--- src/rtl/mem_bus_arbiter_if.sv ---
// Shared memory bus bundle: two requesting masters on one side, three slaves on the other.
// The arbiter connects through 'master' (it masters the slave bus); the surrounding system uses 'slave'.
interface mem_bus_arbiter_if;
  logic [31:0] m0_address;
  logic [31:0] m1_address;
  logic        m0_rw_req;
  logic        m1_rw_req;
  logic        m0_rw;
  logic        m1_rw;
  logic [31:0] m0_write_data;
  logic [31:0] m1_write_data;
  logic [1:0]  m0_size;
  logic [1:0]  m1_size;
  logic [31:0] m0_read_data;
  logic [31:0] m1_read_data;
  logic        m0_rec;
  logic        m1_rec;
  logic        m0_err;
  logic        m1_err;

  logic [31:0] s_address;
  logic        s_rw;
  logic [31:0] s_write_data;
  logic [1:0]  s_size;
  logic        s_mem_rw_req;
  logic        s_dram_rw_req;
  logic        s_per_rw_req;
  logic [31:0] s_mem_read_data;
  logic [31:0] s_dram_read_data;
  logic [31:0] s_per_read_data;
  logic        s_mem_valid;
  logic        s_dram_valid;
  logic        s_per_valid;

  modport master (
    input  m0_address, m1_address, m0_rw_req, m1_rw_req, m0_rw, m1_rw,
           m0_write_data, m1_write_data, m0_size, m1_size,
           s_mem_read_data, s_dram_read_data, s_per_read_data,
           s_mem_valid, s_dram_valid, s_per_valid,
    output m0_read_data, m1_read_data, m0_rec, m1_rec, m0_err, m1_err,
           s_address, s_rw, s_write_data, s_size,
           s_mem_rw_req, s_dram_rw_req, s_per_rw_req
  );

  modport slave (
    output m0_address, m1_address, m0_rw_req, m1_rw_req, m0_rw, m1_rw,
           m0_write_data, m1_write_data, m0_size, m1_size,
           s_mem_read_data, s_dram_read_data, s_per_read_data,
           s_mem_valid, s_dram_valid, s_per_valid,
    input  m0_read_data, m1_read_data, m0_rec, m1_rec, m0_err, m1_err,
           s_address, s_rw, s_write_data, s_size,
           s_mem_rw_req, s_dram_rw_req, s_per_rw_req
  );
endinterface

--- src/rtl/mem_bus_arbiter.sv ---
// Two-master round-robin arbiter for the CPU memory bus with address decode to mem/dram/per
// slaves and a per-transaction timeout so a dead slave cannot hang the bus.
module mem_bus_arbiter #(
  parameter logic [31:0] BRAM_TOP = 32'h0001_0000,
  parameter int unsigned TIMEOUT  = 1023,
  parameter logic [31:0] ERR_DATA = 32'hDEADBEEF
) (
  input  logic              mclk,
  input  logic              reset,
  mem_bus_arbiter_if.master bus,
  output logic              busy
);
  localparam int unsigned      CNT_W    = 16;
  localparam logic [CNT_W-1:0] CNT_LAST = CNT_W'(TIMEOUT - 1);

  typedef enum logic [1:0] {ST_IDLE, ST_ACTIVE, ST_RELEASE} state_e;
  typedef enum logic [1:0] {SEL_MEM, SEL_DRAM, SEL_PER} sel_e;

  state_e           state_q, state_d;
  sel_e             sel_q, sel_d, sel_c;
  logic             owner_q, owner_d;
  logic             last_q, last_d;
  logic [CNT_W-1:0] cnt_q, cnt_d;
  logic [31:0]      s_addr_q, s_addr_d;
  logic [31:0]      s_wdata_q, s_wdata_d;
  logic             s_rw_q, s_rw_d;
  logic [1:0]       s_size_q, s_size_d;
  logic [2:0]       s_req_q, s_req_d;
  logic [31:0]      rd0_q, rd0_d, rd1_q, rd1_d;
  logic [1:0]       rec_q, rec_d, err_q, err_d;
  logic             busy_q, busy_d;

  logic             req_any_c, grant_c, valid_c, timeout_c;
  logic [31:0]      gaddr_c, sdata_c;

  assign req_any_c = bus.m0_rw_req | bus.m1_rw_req;
  // On a tie the master that did not win last time is granted.
  assign grant_c   = (bus.m0_rw_req & bus.m1_rw_req) ? ~last_q : bus.m1_rw_req;
  assign gaddr_c   = grant_c ? bus.m1_address : bus.m0_address;
  assign timeout_c = (cnt_q == CNT_LAST);

  // Slave decode of the address being granted.
  always_comb begin
    sel_c = SEL_DRAM;
    if (gaddr_c[31])              sel_c = SEL_PER;
    else if (gaddr_c < BRAM_TOP)  sel_c = SEL_MEM;
  end

  // Only the decoded slave's completion and data are observed.
  always_comb begin
    valid_c = 1'b0;
    sdata_c = '0;
    case (sel_q)
      SEL_MEM:  begin valid_c = bus.s_mem_valid;  sdata_c = bus.s_mem_read_data;  end
      SEL_DRAM: begin valid_c = bus.s_dram_valid; sdata_c = bus.s_dram_read_data; end
      SEL_PER:  begin valid_c = bus.s_per_valid;  sdata_c = bus.s_per_read_data;  end
      default:  ;
    endcase
  end

  always_ff @(posedge mclk) begin
    if (reset) state_q <= ST_IDLE;
    else       state_q <= state_d;
  end

  always_comb begin
    state_d = state_q;
    case (state_q)
      ST_IDLE:    if (req_any_c) state_d = ST_ACTIVE;
      ST_ACTIVE:  if (valid_c | timeout_c) state_d = ST_RELEASE;
      ST_RELEASE: state_d = ST_IDLE;
      default:    state_d = ST_IDLE;
    endcase
  end

  always_comb begin
    sel_d     = sel_q;
    owner_d   = owner_q;
    last_d    = last_q;
    cnt_d     = cnt_q;
    s_addr_d  = s_addr_q;
    s_wdata_d = s_wdata_q;
    s_rw_d    = s_rw_q;
    s_size_d  = s_size_q;
    s_req_d   = s_req_q;
    rd0_d     = '0;
    rd1_d     = '0;
    rec_d     = 2'b00;
    err_d     = 2'b00;
    busy_d    = (state_d != ST_IDLE);
    case (state_q)
      ST_IDLE: begin
        if (req_any_c) begin
          owner_d   = grant_c;
          last_d    = grant_c;
          sel_d     = sel_c;
          cnt_d     = '0;
          s_addr_d  = gaddr_c;
          s_wdata_d = grant_c ? bus.m1_write_data : bus.m0_write_data;
          s_rw_d    = grant_c ? bus.m1_rw : bus.m0_rw;
          s_size_d  = grant_c ? bus.m1_size : bus.m0_size;
          case (sel_c)
            SEL_MEM:  s_req_d = 3'b001;
            SEL_DRAM: s_req_d = 3'b010;
            SEL_PER:  s_req_d = 3'b100;
            default:  s_req_d = 3'b000;
          endcase
        end
      end
      ST_ACTIVE: begin
        cnt_d = cnt_q + CNT_W'(1);
        // A valid on the timeout cycle still completes normally.
        if (valid_c | timeout_c) begin
          s_req_d         = 3'b000;
          rec_d[owner_q]  = 1'b1;
          err_d[owner_q]  = ~valid_c;
          if (owner_q) rd1_d = valid_c ? sdata_c : ERR_DATA;
          else         rd0_d = valid_c ? sdata_c : ERR_DATA;
        end
      end
      ST_RELEASE: begin
        cnt_d   = '0;
        s_req_d = 3'b000;
      end
      default: s_req_d = 3'b000;
    endcase
  end

  always_ff @(posedge mclk) begin
    if (reset) begin
      sel_q     <= SEL_MEM;
      owner_q   <= 1'b0;
      last_q    <= 1'b1;
      cnt_q     <= '0;
      s_addr_q  <= '0;
      s_wdata_q <= '0;
      s_rw_q    <= 1'b0;
      s_size_q  <= '0;
      s_req_q   <= '0;
      rd0_q     <= '0;
      rd1_q     <= '0;
      rec_q     <= '0;
      err_q     <= '0;
      busy_q    <= 1'b0;
    end else begin
      sel_q     <= sel_d;
      owner_q   <= owner_d;
      last_q    <= last_d;
      cnt_q     <= cnt_d;
      s_addr_q  <= s_addr_d;
      s_wdata_q <= s_wdata_d;
      s_rw_q    <= s_rw_d;
      s_size_q  <= s_size_d;
      s_req_q   <= s_req_d;
      rd0_q     <= rd0_d;
      rd1_q     <= rd1_d;
      rec_q     <= rec_d;
      err_q     <= err_d;
      busy_q    <= busy_d;
    end
  end

  assign bus.s_address     = s_addr_q;
  assign bus.s_write_data  = s_wdata_q;
  assign bus.s_rw          = s_rw_q;
  assign bus.s_size        = s_size_q;
  assign bus.s_mem_rw_req  = s_req_q[0];
  assign bus.s_dram_rw_req = s_req_q[1];
  assign bus.s_per_rw_req  = s_req_q[2];
  assign bus.m0_read_data  = rd0_q;
  assign bus.m1_read_data  = rd1_q;
  assign bus.m0_rec        = rec_q[0];
  assign bus.m1_rec        = rec_q[1];
  assign bus.m0_err        = err_q[0];
  assign bus.m1_err        = err_q[1];
  assign busy              = busy_q;
endmodule

--- src/flat_wrapper.sv ---
// flat-port wrapper written by rule: the top's interface ports become plain ports
module mem_bus_arbiter_flat 
#(
  parameter logic [31:0] BRAM_TOP = 32'h0001_0000,
  parameter int unsigned TIMEOUT  = 1023,
  parameter logic [31:0] ERR_DATA = 32'hDEADBEEF
)
  (mclk, reset, busy, bus_m0_address, bus_m1_address, bus_m0_rw_req, bus_m1_rw_req, bus_m0_rw, bus_m1_rw, bus_m0_write_data, bus_m1_write_data, bus_m0_size, bus_m1_size, bus_s_mem_read_data, bus_s_dram_read_data, bus_s_per_read_data, bus_s_mem_valid, bus_s_dram_valid, bus_s_per_valid, bus_m0_read_data, bus_m1_read_data, bus_m0_rec, bus_m1_rec, bus_m0_err, bus_m1_err, bus_s_address, bus_s_rw, bus_s_write_data, bus_s_size, bus_s_mem_rw_req, bus_s_dram_rw_req, bus_s_per_rw_req);
  mem_bus_arbiter_if bus_i ();
  input  logic mclk;
  input  logic reset;
  output logic busy;
  input wire logic [$bits(bus_i.m0_address)-1:0] bus_m0_address;
  input wire logic [$bits(bus_i.m1_address)-1:0] bus_m1_address;
  input wire logic [$bits(bus_i.m0_rw_req)-1:0] bus_m0_rw_req;
  input wire logic [$bits(bus_i.m1_rw_req)-1:0] bus_m1_rw_req;
  input wire logic [$bits(bus_i.m0_rw)-1:0] bus_m0_rw;
  input wire logic [$bits(bus_i.m1_rw)-1:0] bus_m1_rw;
  input wire logic [$bits(bus_i.m0_write_data)-1:0] bus_m0_write_data;
  input wire logic [$bits(bus_i.m1_write_data)-1:0] bus_m1_write_data;
  input wire logic [$bits(bus_i.m0_size)-1:0] bus_m0_size;
  input wire logic [$bits(bus_i.m1_size)-1:0] bus_m1_size;
  input wire logic [$bits(bus_i.s_mem_read_data)-1:0] bus_s_mem_read_data;
  input wire logic [$bits(bus_i.s_dram_read_data)-1:0] bus_s_dram_read_data;
  input wire logic [$bits(bus_i.s_per_read_data)-1:0] bus_s_per_read_data;
  input wire logic [$bits(bus_i.s_mem_valid)-1:0] bus_s_mem_valid;
  input wire logic [$bits(bus_i.s_dram_valid)-1:0] bus_s_dram_valid;
  input wire logic [$bits(bus_i.s_per_valid)-1:0] bus_s_per_valid;
  output wire logic [$bits(bus_i.m0_read_data)-1:0] bus_m0_read_data;
  output wire logic [$bits(bus_i.m1_read_data)-1:0] bus_m1_read_data;
  output wire logic [$bits(bus_i.m0_rec)-1:0] bus_m0_rec;
  output wire logic [$bits(bus_i.m1_rec)-1:0] bus_m1_rec;
  output wire logic [$bits(bus_i.m0_err)-1:0] bus_m0_err;
  output wire logic [$bits(bus_i.m1_err)-1:0] bus_m1_err;
  output wire logic [$bits(bus_i.s_address)-1:0] bus_s_address;
  output wire logic [$bits(bus_i.s_rw)-1:0] bus_s_rw;
  output wire logic [$bits(bus_i.s_write_data)-1:0] bus_s_write_data;
  output wire logic [$bits(bus_i.s_size)-1:0] bus_s_size;
  output wire logic [$bits(bus_i.s_mem_rw_req)-1:0] bus_s_mem_rw_req;
  output wire logic [$bits(bus_i.s_dram_rw_req)-1:0] bus_s_dram_rw_req;
  output wire logic [$bits(bus_i.s_per_rw_req)-1:0] bus_s_per_rw_req;
  assign bus_i.m0_address = bus_m0_address;
  assign bus_i.m1_address = bus_m1_address;
  assign bus_i.m0_rw_req = bus_m0_rw_req;
  assign bus_i.m1_rw_req = bus_m1_rw_req;
  assign bus_i.m0_rw = bus_m0_rw;
  assign bus_i.m1_rw = bus_m1_rw;
  assign bus_i.m0_write_data = bus_m0_write_data;
  assign bus_i.m1_write_data = bus_m1_write_data;
  assign bus_i.m0_size = bus_m0_size;
  assign bus_i.m1_size = bus_m1_size;
  assign bus_i.s_mem_read_data = bus_s_mem_read_data;
  assign bus_i.s_dram_read_data = bus_s_dram_read_data;
  assign bus_i.s_per_read_data = bus_s_per_read_data;
  assign bus_i.s_mem_valid = bus_s_mem_valid;
  assign bus_i.s_dram_valid = bus_s_dram_valid;
  assign bus_i.s_per_valid = bus_s_per_valid;
  assign bus_m0_read_data = bus_i.m0_read_data;
  assign bus_m1_read_data = bus_i.m1_read_data;
  assign bus_m0_rec = bus_i.m0_rec;
  assign bus_m1_rec = bus_i.m1_rec;
  assign bus_m0_err = bus_i.m0_err;
  assign bus_m1_err = bus_i.m1_err;
  assign bus_s_address = bus_i.s_address;
  assign bus_s_rw = bus_i.s_rw;
  assign bus_s_write_data = bus_i.s_write_data;
  assign bus_s_size = bus_i.s_size;
  assign bus_s_mem_rw_req = bus_i.s_mem_rw_req;
  assign bus_s_dram_rw_req = bus_i.s_dram_rw_req;
  assign bus_s_per_rw_req = bus_i.s_per_rw_req;
  mem_bus_arbiter #(.BRAM_TOP(BRAM_TOP), .TIMEOUT(TIMEOUT), .ERR_DATA(ERR_DATA)) u_core (.mclk(mclk), .reset(reset), .bus(bus_i), .busy(busy));
endmodule
--- config.mk ---
export PLATFORM = ihp-sg13g2
export DESIGN_NAME = mem_bus_arbiter_flat
export DESIGN_NICKNAME = d
export VERILOG_FILES = /design/src/rtl/mem_bus_arbiter_if.sv /design/src/rtl/mem_bus_arbiter.sv /design/src/flat_wrapper.sv
export SDC_FILE = /design/constraint.sdc
export NUM_CORES = 1
export LEC_CHECK = 0
export BUFFER_PORTS_ARGS = -buffer_cell sg13g2_buf_2
export CELL_PAD_IN_SITES_DETAIL_PLACEMENT = 1
export CELL_PAD_IN_SITES_GLOBAL_PLACEMENT = 1
export CORE_ASPECT_RATIO = 0.8
export CORE_MARGIN = 24
export CORE_UTILIZATION = 35
export CTS_CLUSTER_DIAMETER = 200
export DETAILED_ROUTE_END_ITERATION = 8
export PLACE_DENSITY = 0.86
export SLEW_MARGIN = 5
export SYNTH_ARGS = -nofsm -noshare
export SYNTH_HDL_FRONTEND = slang
export SYNTH_SLANG_ARGS = --single-unit
--- constraint.sdc ---
create_clock -name mclk -period 2.3 [get_ports mclk]
set_clock_uncertainty 0.05 [all_clocks]
set_input_delay 0.23 -clock mclk [delete_from_list [all_inputs] [get_ports mclk]]
set_output_delay 0.23 -clock mclk [all_outputs]
set_load 0.05 [all_outputs]
==> flow_metrics.tcl, run 1 <==
set metrics [dict create \
    worst_pin_slew_ns 0.453 \
    routedWlPerCell_um 32.5 \
    fp.coreArea_mm2 0.0401 \
    p_total_uw 8730 \
    clock-sinks 160 \
    grt_setup_unrepaired "no" \
    vias 7300 \
    path_cells "nand3_1, nor3_2, a21oi_2, nor3_2, buf_2, buf_1, and2_1" \
    crit_type "flop to flop" \
    grt_max_degree 17 \
    taps 0 \
    cts_resized 0 \
    drt-initial-drc-count 388 \
    power_frac_clock 0.344 \
    reg2reg_setup_slack_ns 0.59 \
    crit_start "u_core.cnt_q[2]" \
    hold_path.class "primary input to flop" \
    startpoint_type "flop" \
    first_global_vias 7867 \
    die_h_um 229 \
    fin_crit_sh 0.743 \
    grt_pass1_wl_um 63600 \
    switching_share 0.233 \
    wl_metal2_um 25600 \
    path_clk_slew_ns 0.03 \
    gp_congestion 0.611 \
    synthCells 784 \
    clockBufferDepth 3 \
    tns_ns 0 \
    max_freq_mhz 585 \
    vias_per_cell 5.29 \
    wl_um 44800 \
    cp_max_fo 8 \
    drc 0 \
    intPower_uw 6700 \
    violations "max-fanout violations" \
    insertion_delay_ns 0.36 \
    fin_crit_ns 1.71 \
    ys_seq_elements 160 \
    synth_ff_type "dfrbpq_1" \
    antenna_found_initial 0 \
    syn_area_mm2 0.0143 \
    seqPwrFrac 0.477 \
    die_x_um 274 \
    portBuffers 375 \
    synth.area.top_cells "dfrbpq_1, mux2_1, nor2_1" \
    combPwrFrac 0.179 \
    fillers 2782 \
    synth_common_cells "nor2_1, dfrbpq_1, mux2_1" \
    reg2reg_to "u_core.bus.m1_read_data[15]" \
    die_area_mm2 0.0626 \
    cpMaxStageDelayCell "nor3_2" \
    final_util 0.507 \
    regToRegStartpoint "u_core.cnt_q[2]" \
    cts_buffers 49 \
    yosysTopAreaCellShare 0.549 \
    critical_path.most_common_cell "nor3_2" \
    slew_viol_final 0 \
    area_growth_pct 42.3 \
    dp_hpwl_um 37000 \
    post-cts-setup-buffer-count 0 \
    grt_overflow_total 0 \
    status "finished, violations left" \
    synth_top_cell_by_area "dfrbpq_1" \
    wl_metal4_um 940 \
    whs_ns 0.0718 \
    start_util 0.356 \
    cp_slowest_stage_delay_ns 0.28 \
    ios 376 \
    p_switching_uw 2030 \
    vdd_drop_max_v 0.00604 \
    cts_tree "built" \
    htree_levels 5 \
    synth.distinct_cells 32 \
    maxCapViolCount 0 \
    drv_fanout 1 \
    rr_worst_depth 7 \
    synth_area_per_cell_um2 18.2 \
    slew_headroom 0.819 \
    grtUsageTotal 0.0914 \
    layout.nets 1618 \
    setup.worst_path.end_class "flop" \
    rows 47 \
    yosys_warnings 1 \
    cp-endpoint "u_core.bus.m1_read_data[15]" \
    cp.required_ns 2.51 \
    ant_nets 0 \
    drive_above_1_share 0.318 \
    yosysSeqAreaShare 0.549 \
    cts_root_buf "buf_8" \
    drtPass1Iterations 4 \
    arrival_ns 1.91 \
    cts_hold_buf 0 \
    setup_viol 0 \
    wl_metal3_um 18300 \
    synth_most_common_cell "nor2_1" \
    powerDensity_mw_per_mm2 430 \
    p_leak_uw 1.22 \
    antenna_cells 0 \
    finalHoldViolCount 0 \
]
==> cell usage in the layout (no fill, tap or decap), types with 7 or more instances in the layout <==
cell type  Yosys  final
buf_1         35     64
mux2_1       101    101
nor3_1        73     73
nor4_1        11     11
nor2b_1        9      9
nor2_1       170    170
o21ai_1        9      9
nand2_1       41     41
inv_1          7      7
dfrbpq_1     160    160
buf_16         0     16
xor2_1         7      7
and2_1        55     55
tiehi          1    160
buf_2         16    381
buf_8          4     33
a22oi_1       35     35
nand3_1       11     11
==> per-stage QoR <==
| stage | area [um^2] | cells | setup WS (ns) |
|---|---|---|---|
| CTS | 20300 | 1379 | 0.638 |
| global placement | 18800 | 1330 | 0.611 |
| finish | 20300 | 1379 | 0.592 |
| floorplan | 15400 | 943 | 1.02 |
| detailed placement | 18800 | 1330 | 0.619 |
| global route | 20300 | 1379 | 0.466 |
==> state kept, by name, summed over array words and instances (netlist names), 3 cells and up <==
register,count
u_core.bus.s_address,31
u_core.bus.m1_read_data,32
u_core.bus.s_write_data,32
u_core.s_req_q,3
u_core.bus.m0_read_data,32
u_core.cnt_q,16
==> area by class of cell <==
type,instances,area (um^2),share of cell area
Clock buffer,49,1500,0.0741
Inverter,7,38.1,0.00188
Multi-Input combinational cell,557,5840,0.287
Sequential cell,160,7840,0.386
Tie cell,160,1160,0.0572
Timing Repair Buffer,446,3940,0.194
==> worst min-delay path by stage <==
stage	from	endpoint	slack [ns]	cells past startpoint
floorplan	u_core.cnt_q[0]	u_core.cnt_q[0]	0.23	2
global route	bus_s_dram_read_data[24]	u_core.bus.m1_read_data[24]	0.03	3
global placement	u_core.s_req_q[2]	u_core.s_req_q[2]	0.24	2
detailed placement	u_core.s_req_q[2]	u_core.s_req_q[2]	0.24	2
finish	bus_s_dram_read_data[24]	u_core.bus.m0_read_data[24]	0.07	3
CTS	bus_s_dram_read_data[29]	u_core.bus.m1_read_data[29]	0.02	3
==> cells by family (layout without fill, tap and decap cells) <==
family,count (synthesis),count (layout),synth area share
simple gates,392,392,0.229
buf+inv,66,502,0.0413
flops,160,160,0.549
xor+xnor,13,13,0.0132
compound gates,50,50,0.0372
other cells,1,160,0.000509
mux,102,102,0.130
==> layer usage <==
metal | GRT usage | up-vias | share of wire
Metal3 | 0.135 | 94 | 0.41
Metal4 | 0.00160 | 0 | 0.021
Metal2 | 0.241 | 3388 | 0.57
Metal5 | 0 | - | 0
Metal1 | - | 3818 | -
==> worst max-delay path, delay by kind of cell (launching register included) <==
family / cells / cell delay, ns
and+or+nand+nor: 4 / 0.83
buffers and inverters: 2 / 0.35
DFF: 1 / 0.21
AOI/OAI and AO/OA: 1 / 0.15
==> power by group through the flow <==
stage               clock [uW]  sequential, uW  combinational (uW)
floorplan                    0            4530                 654
global placement             0            4180                1530
detailed placement           0            4200                1550
CTS                       3040            4170                1570
global route              3150            4180                1700
finish                    3000            4170                1570
Note: power is estimated with default switching activity, not from simulation.
==> inputs of run 2 (changes only) <==
==> constraint.sdc (replaced) <==
create_clock -name mclk -period 1.7 [get_ports mclk]
set_clock_uncertainty 0.05 [all_clocks]
set_input_delay 0.17 -clock mclk [delete_from_list [all_inputs] [get_ports mclk]]
set_output_delay 0.17 -clock mclk [all_outputs]
set_load 0.05 [all_outputs]
==> run 2 against run 1 <==
  * The flow still finishes with violations (max-fanout violations)
  * Global-route usage rose by 0.16 points
  * Worst hold slack got worse by 0.039 ns
  * Maximum frequency increased by 7.8%
  * Count of clock-buffer cells in the layout did not move
  * Largest cell class unchanged
==> flow_metrics.tcl, run 2 (same netlist as run 1, synthesis figures left out) <==
set metrics [dict create \
    rows 47 \
    ios 376 \
    regArea_mm2 0.00784 \
    arrival_ns 1.79 \
    drtPass1Iterations 5 \
    fin_crit_sh 0.932 \
    antenna_found_initial 0 \
    violations "max-fanout violations" \
    slew_viol_final 0 \
    grt_pass1_wl_um 65200 \
    p_total_uw 11900 \
    placed_cells 1341 \
    combPwrFrac 0.183 \
    fillers 2769 \
    post-cts-setup-buffer-count 0 \
    antenna_cells 0 \
    whs_path_depth 4 \
    startpoint_type "flop" \
    slew_headroom 0.832 \
    fin_crit_ns 1.58 \
    maxCapViolCount 0 \
    layout_commonest_cell "buf_2" \
    tns_ns 0 \
    path_clk_slew_ns 0.03 \
    vias 7452 \
    cts_hold_buf 4 \
    area_growth_pct 44.0 \
    grt_max_degree 17 \
    switching_share 0.234 \
    layout.nets 1636 \
    taps 0 \
    reg2reg_to "u_core.bus.s_write_data[17]" \
    cp_slowest_stage_delay_ns 0.38 \
    cts_tree "built" \
    finalHoldViolCount 0 \
    drc 0 \
    multi_input_area_mm2 0.00584 \
    p_switching_uw 2780 \
    ant_nets 0 \
    cpMaxStageDelayCell "dlygate4sd3_1" \
    final_cell_mix "buf_2, nor2_1, dfrbpq_1, tiehi, mux2_1" \
    max_freq_mhz 631 \
    stdcell_count 1397 \
    whs_ns 0.0332 \
    portBuffers 375 \
    gp_congestion 0.617 \
    insertion_delay_ns 0.37 \
    p_leak_uw 1.21 \
    setup_viol 0 \
    rr_worst_depth 8 \
    cts_root_buf "buf_8" \
    die_x_um 274 \
    final.setup.worst_slack_ns 0.115 \
    die_area_mm2 0.0626 \
    clockBufferDepth 3 \
    intPower_uw 9090 \
    die_h_um 229 \
    dp_hpwl_um 37100 \
    power_frac_clock 0.342 \
    cp.required_ns 1.91 \
    regToRegStartpoint "u_core.last_q" \
    path_cells "nand2_1, and2_1, buf_8, buf_1, mux2_1, dlygate4sd3_1, nor2_1, nor3_1" \
    vdd_drop_max_v 0.00774 \
    drt-initial-drc-count 402 \
    vias_per_cell 5.33 \
    grtUsageTotal 0.0929 \
    status "finished, violations left" \
    grt_overflow_total 0 \
    grt_setup_unrepaired "no" \
    drive_above_1_share 0.319 \
    cts_buffers 49 \
    drv_fanout 1 \
    clock-sinks 160 \
    seqPwrFrac 0.475 \
    htree_levels 5 \
    routedWlPerCell_um 32.5 \
    min_to "u_core.bus.s_size[0]" \
    start_util 0.356 \
    setup.worst_path.end_class "flop" \
    wl_um 45400 \
    reg2reg_setup_slack_ns 0.12 \
    pre_cts_slack_ns 0.193 \
    fp.coreArea_mm2 0.0401 \
    worstHoldStart "bus_m0_size[0]" \
    cts_resized 0 \
    worst_pin_slew_ns 0.421 \
    hold_path.class "primary input to flop" \
    crit_type "flop to flop" \
    powerDensity_mw_per_mm2 578 \
    first_global_vias 8139 \
    cp_max_fo 8 \
]
run 2: worst max path at each step:
stage | start | endpoint | slack [ns]
3_3_place_gp | bus_m1_rw_req | u_core.bus.s_write_data[25] | 0.24
2_1_floorplan | u_core.cnt_q[1] | u_core.bus.m0_read_data[6] | 0.43
5_1_grt | u_core.last_q | u_core.bus.s_write_data[17] | 0.03
4_1_cts | u_core.state_q[1] | u_core.bus.s_address[9] | 0.22
6_report | u_core.last_q | u_core.bus.s_write_data[17] | 0.12
3_5_place_dp | bus_m1_rw_req | u_core.bus.s_address[18] | 0.19
run 2: metal layers:
metal   GRT usage  share of wire  wire (um)
Metal3      0.138           0.41      18500
Metal5          0              0          0
Metal4    0.00160          0.020        903
Metal2      0.244           0.57      25900
run 2: critical path, delay by kind of cell (launching register included):
family                 cells  cell delay, ns
flip-flops                 1            0.19
multiplexers               1            0.21
buffers and inverters      3            0.71
AND/OR/NAND/NOR            4            0.31
run 2: stage by stage:
step           utilization  cell area, um^2
2_1_floorplan            -            15400
3_3_place_gp         0.472            18900
3_5_place_dp         0.472            18900
4_1_cts              0.511            20500
5_1_grt              0.513            20500
6_report             0.513            20500
run 2: power groups by stage:
stage	logic, uW	clock network, uW	registers, uW
6_report	2170	4060	5630
5_1_grt	2340	4310	5660
4_1_cts	2160	4120	5640
3_5_place_dp	2130	0	5670
3_3_place_gp	2090	0	5660
2_1_floorplan	885	0	6130
run 2: layout make-up:
type	count	share of cell area
Tie cell	160	0.0565
Inverter	7	0.00185
Multi-Input combinational cell	557	0.284
Timing Repair Buffer	464	0.203
Sequential cell	160	0.381
Clock buffer	49	0.0732
==> inputs of run 3 (changes only) <==
--- a/config.mk
+++ b/config.mk
@@ -6,14 +6,12 @@
 export NUM_CORES = 1
 export LEC_CHECK = 0
 export BUFFER_PORTS_ARGS = -buffer_cell sg13g2_buf_2
-export CELL_PAD_IN_SITES_DETAIL_PLACEMENT = 1
-export CELL_PAD_IN_SITES_GLOBAL_PLACEMENT = 1
 export CORE_ASPECT_RATIO = 0.8
 export CORE_MARGIN = 24
 export CORE_UTILIZATION = 35
 export CTS_CLUSTER_DIAMETER = 200
 export DETAILED_ROUTE_END_ITERATION = 8
-export PLACE_DENSITY = 0.86
+export PLACE_DENSITY = 0.71
 export SLEW_MARGIN = 5
 export SYNTH_ARGS = -nofsm -noshare
 export SYNTH_HDL_FRONTEND = slang
==> run 3 against run 2 <==
  * The run still ends with max-fanout violations unresolved
  * Wire length down 9.1%
  * Sequential power about the same
  * Final cell count up 0.57%
  * Critical path depth unchanged
  * Core utilization up 0.17 points
  * Die area unchanged
  * Highest routed layer unchanged
==> flow_metrics.tcl, run 3 (same netlist as run 1, synthesis figures left out) <==
set metrics [dict create \
    fillers 2315 \
    grt_util_metal4 0 \
    wl_um 41300 \
    path_depth 8 \
    fp.coreArea_mm2 0.0401 \
    setup_viol 0 \
    grt_setup_unrepaired "no" \
    grt_overflow_total 0 \
    path_cells "nand2_1, and2_1, buf_8, buf_1, mux2_1, dlygate4sd3_1, nor2_1, nor3_1" \
    cp.required_ns 1.91 \
    reg2reg_setup_slack_ns 0.22 \
    ios 376 \
    cts_hold_buf 11 \
    path_clk_slew_ns 0.03 \
    antenna_cells 0 \
    finalHoldViolCount 0 \
    fin_crit_ns 1.48 \
    cp-endpoint "u_core.bus.s_write_data[10]" \
    portBuffers 375 \
    cp_slowest_stage_delay_ns 0.38 \
    p_leak_uw 1.34 \
    cts_root_buf "buf_8" \
    post-cts-setup-buffer-count 0 \
    grt_max_degree 17 \
    drive_above_1_share 0.313 \
    antenna_found_initial 0 \
    drc 0 \
    clockBufferDepth 3 \
    drt-initial-drc-count 427 \
    vias 7437 \
    setup.worst_path.end_class "flop" \
    gp_congestion 0.604 \
    fin_crit_sh 0.868 \
    start_util 0.356 \
    clock-sinks 160 \
    die_x_um 274 \
    crit_start "u_core.last_q" \
    max_freq_mhz 677 \
    ant_nets 0 \
    hold_path.class "primary input to flop" \
    startpoint_type "flop" \
    critPathBufInv 3 \
    grtUsageTotal 0.0851 \
    taps 0 \
    vdd_drop_max_v 0.00785 \
    busiest_layer "Metal2" \
    fin_area_mm2 0.0206 \
    htree_levels 5 \
    maxCapViolCount 0 \
    slew_viol_final 0 \
    dp_hpwl_um 34700 \
    layout.nets 1644 \
    die_area_mm2 0.0626 \
    drv_fanout 1 \
    powerDensity_mw_per_mm2 571 \
    vias_per_cell 5.29 \
    first_global_vias 8013 \
    gr-usage-metal2 0.210 \
    die_h_um 229 \
    slew_headroom 0.789 \
    regToRegStartpoint "u_core.last_q" \
    regArea_mm2 0.00784 \
    cts_tree "built" \
    final_cell_mix "buf_2, nor2_1, dfrbpq_1, tiehi, mux2_1" \
    cts_buffers 49 \
    grt_use_metal3 0.139 \
    routedWlPerCell_um 29.4 \
    drtPass1Iterations 5 \
    crit_type "flop to flop" \
    place_area_mm2 0.0189 \
    layout_commonest_cell "buf_2" \
    cp_max_fo 8 \
    cp_top_family "buffers and inverters" \
    area_growth_pct 44.5 \
    reg2reg_to "u_core.bus.s_write_data[10]" \
    cts_resized 0 \
    tns_ns 0 \
    worst_pin_slew_ns 0.529 \
    grt_pass1_wl_um 60300 \
    violations "max-fanout violations" \
    arrival_ns 1.68 \
    final_util 0.514 \
    rr_worst_depth 8 \
    cpMaxStageDelayCell "dlygate4sd3_1" \
    multi_input_area_mm2 0.00584 \
    rows 47 \
    status "finished, violations left" \
    insertion_delay_ns 0.37 \
]
## run 3: layer usage
metal	share of wire	wire length, um	vias to the layer above
Metal4	0.018	754	0
Metal2	0.53	22000	3435
Metal5	0	0	-
Metal1	-	-	3878
Metal3	0.45	18500	124
## run 3: worst min path at each step
stage / startpoint / to / slack [ns] / depth (start not counted)
after global routing: bus_m1_write_data[3] / u_core.bus.s_write_data[3] / 0.01 / 4
after floorplan: u_core.cnt_q[0] / u_core.cnt_q[0] / 0.23 / 2
after detailed placement: u_core.s_req_q[1] / u_core.s_req_q[1] / 0.25 / 2
after global placement: u_core.s_req_q[2] / u_core.s_req_q[2] / 0.24 / 2
after CTS: bus_m1_write_data[13] / u_core.bus.s_write_data[13] / 0.001 / 4
final: bus_m0_address[14] / u_core.bus.s_address[14] / 0.04 / 4
## run 3: where the power goes
| part | internal (uW) | switching [uW] |
|---|---|---|
| Clock | 2790 | 1230 |
| Combinational | 782 | 1340 |
| Sequential | 5520 | 106 |
| Total | 9090 | 2680 |
## run 3: layout make-up
type	instances	area share
Inverter	7	0.00185
Sequential cell	160	0.380
Timing Repair Buffer	472	0.206
Multi-Input combinational cell	557	0.283
Tie cell	160	0.0563
Clock buffer	49	0.0730
## run 3: worst min-delay path: stages
cell and delay [ns]:
buf_2 0.06, mux2_1 0.11, nor2_1 0.05, nor3_1 0.03
## run 3: stage by stage
stage                     worst slack (ns)  hold slack (ns)  total power, uW  std cells
after CTS                            0.200          0.00141            11800       1405
after global routing                0.0918           0.0150            12200       1405
after global placement               0.254            0.240             7740       1345
after floorplan                      0.426            0.234             7020        943
final                                0.224           0.0427            11800       1405
after detailed placement             0.233            0.250             7770       1345
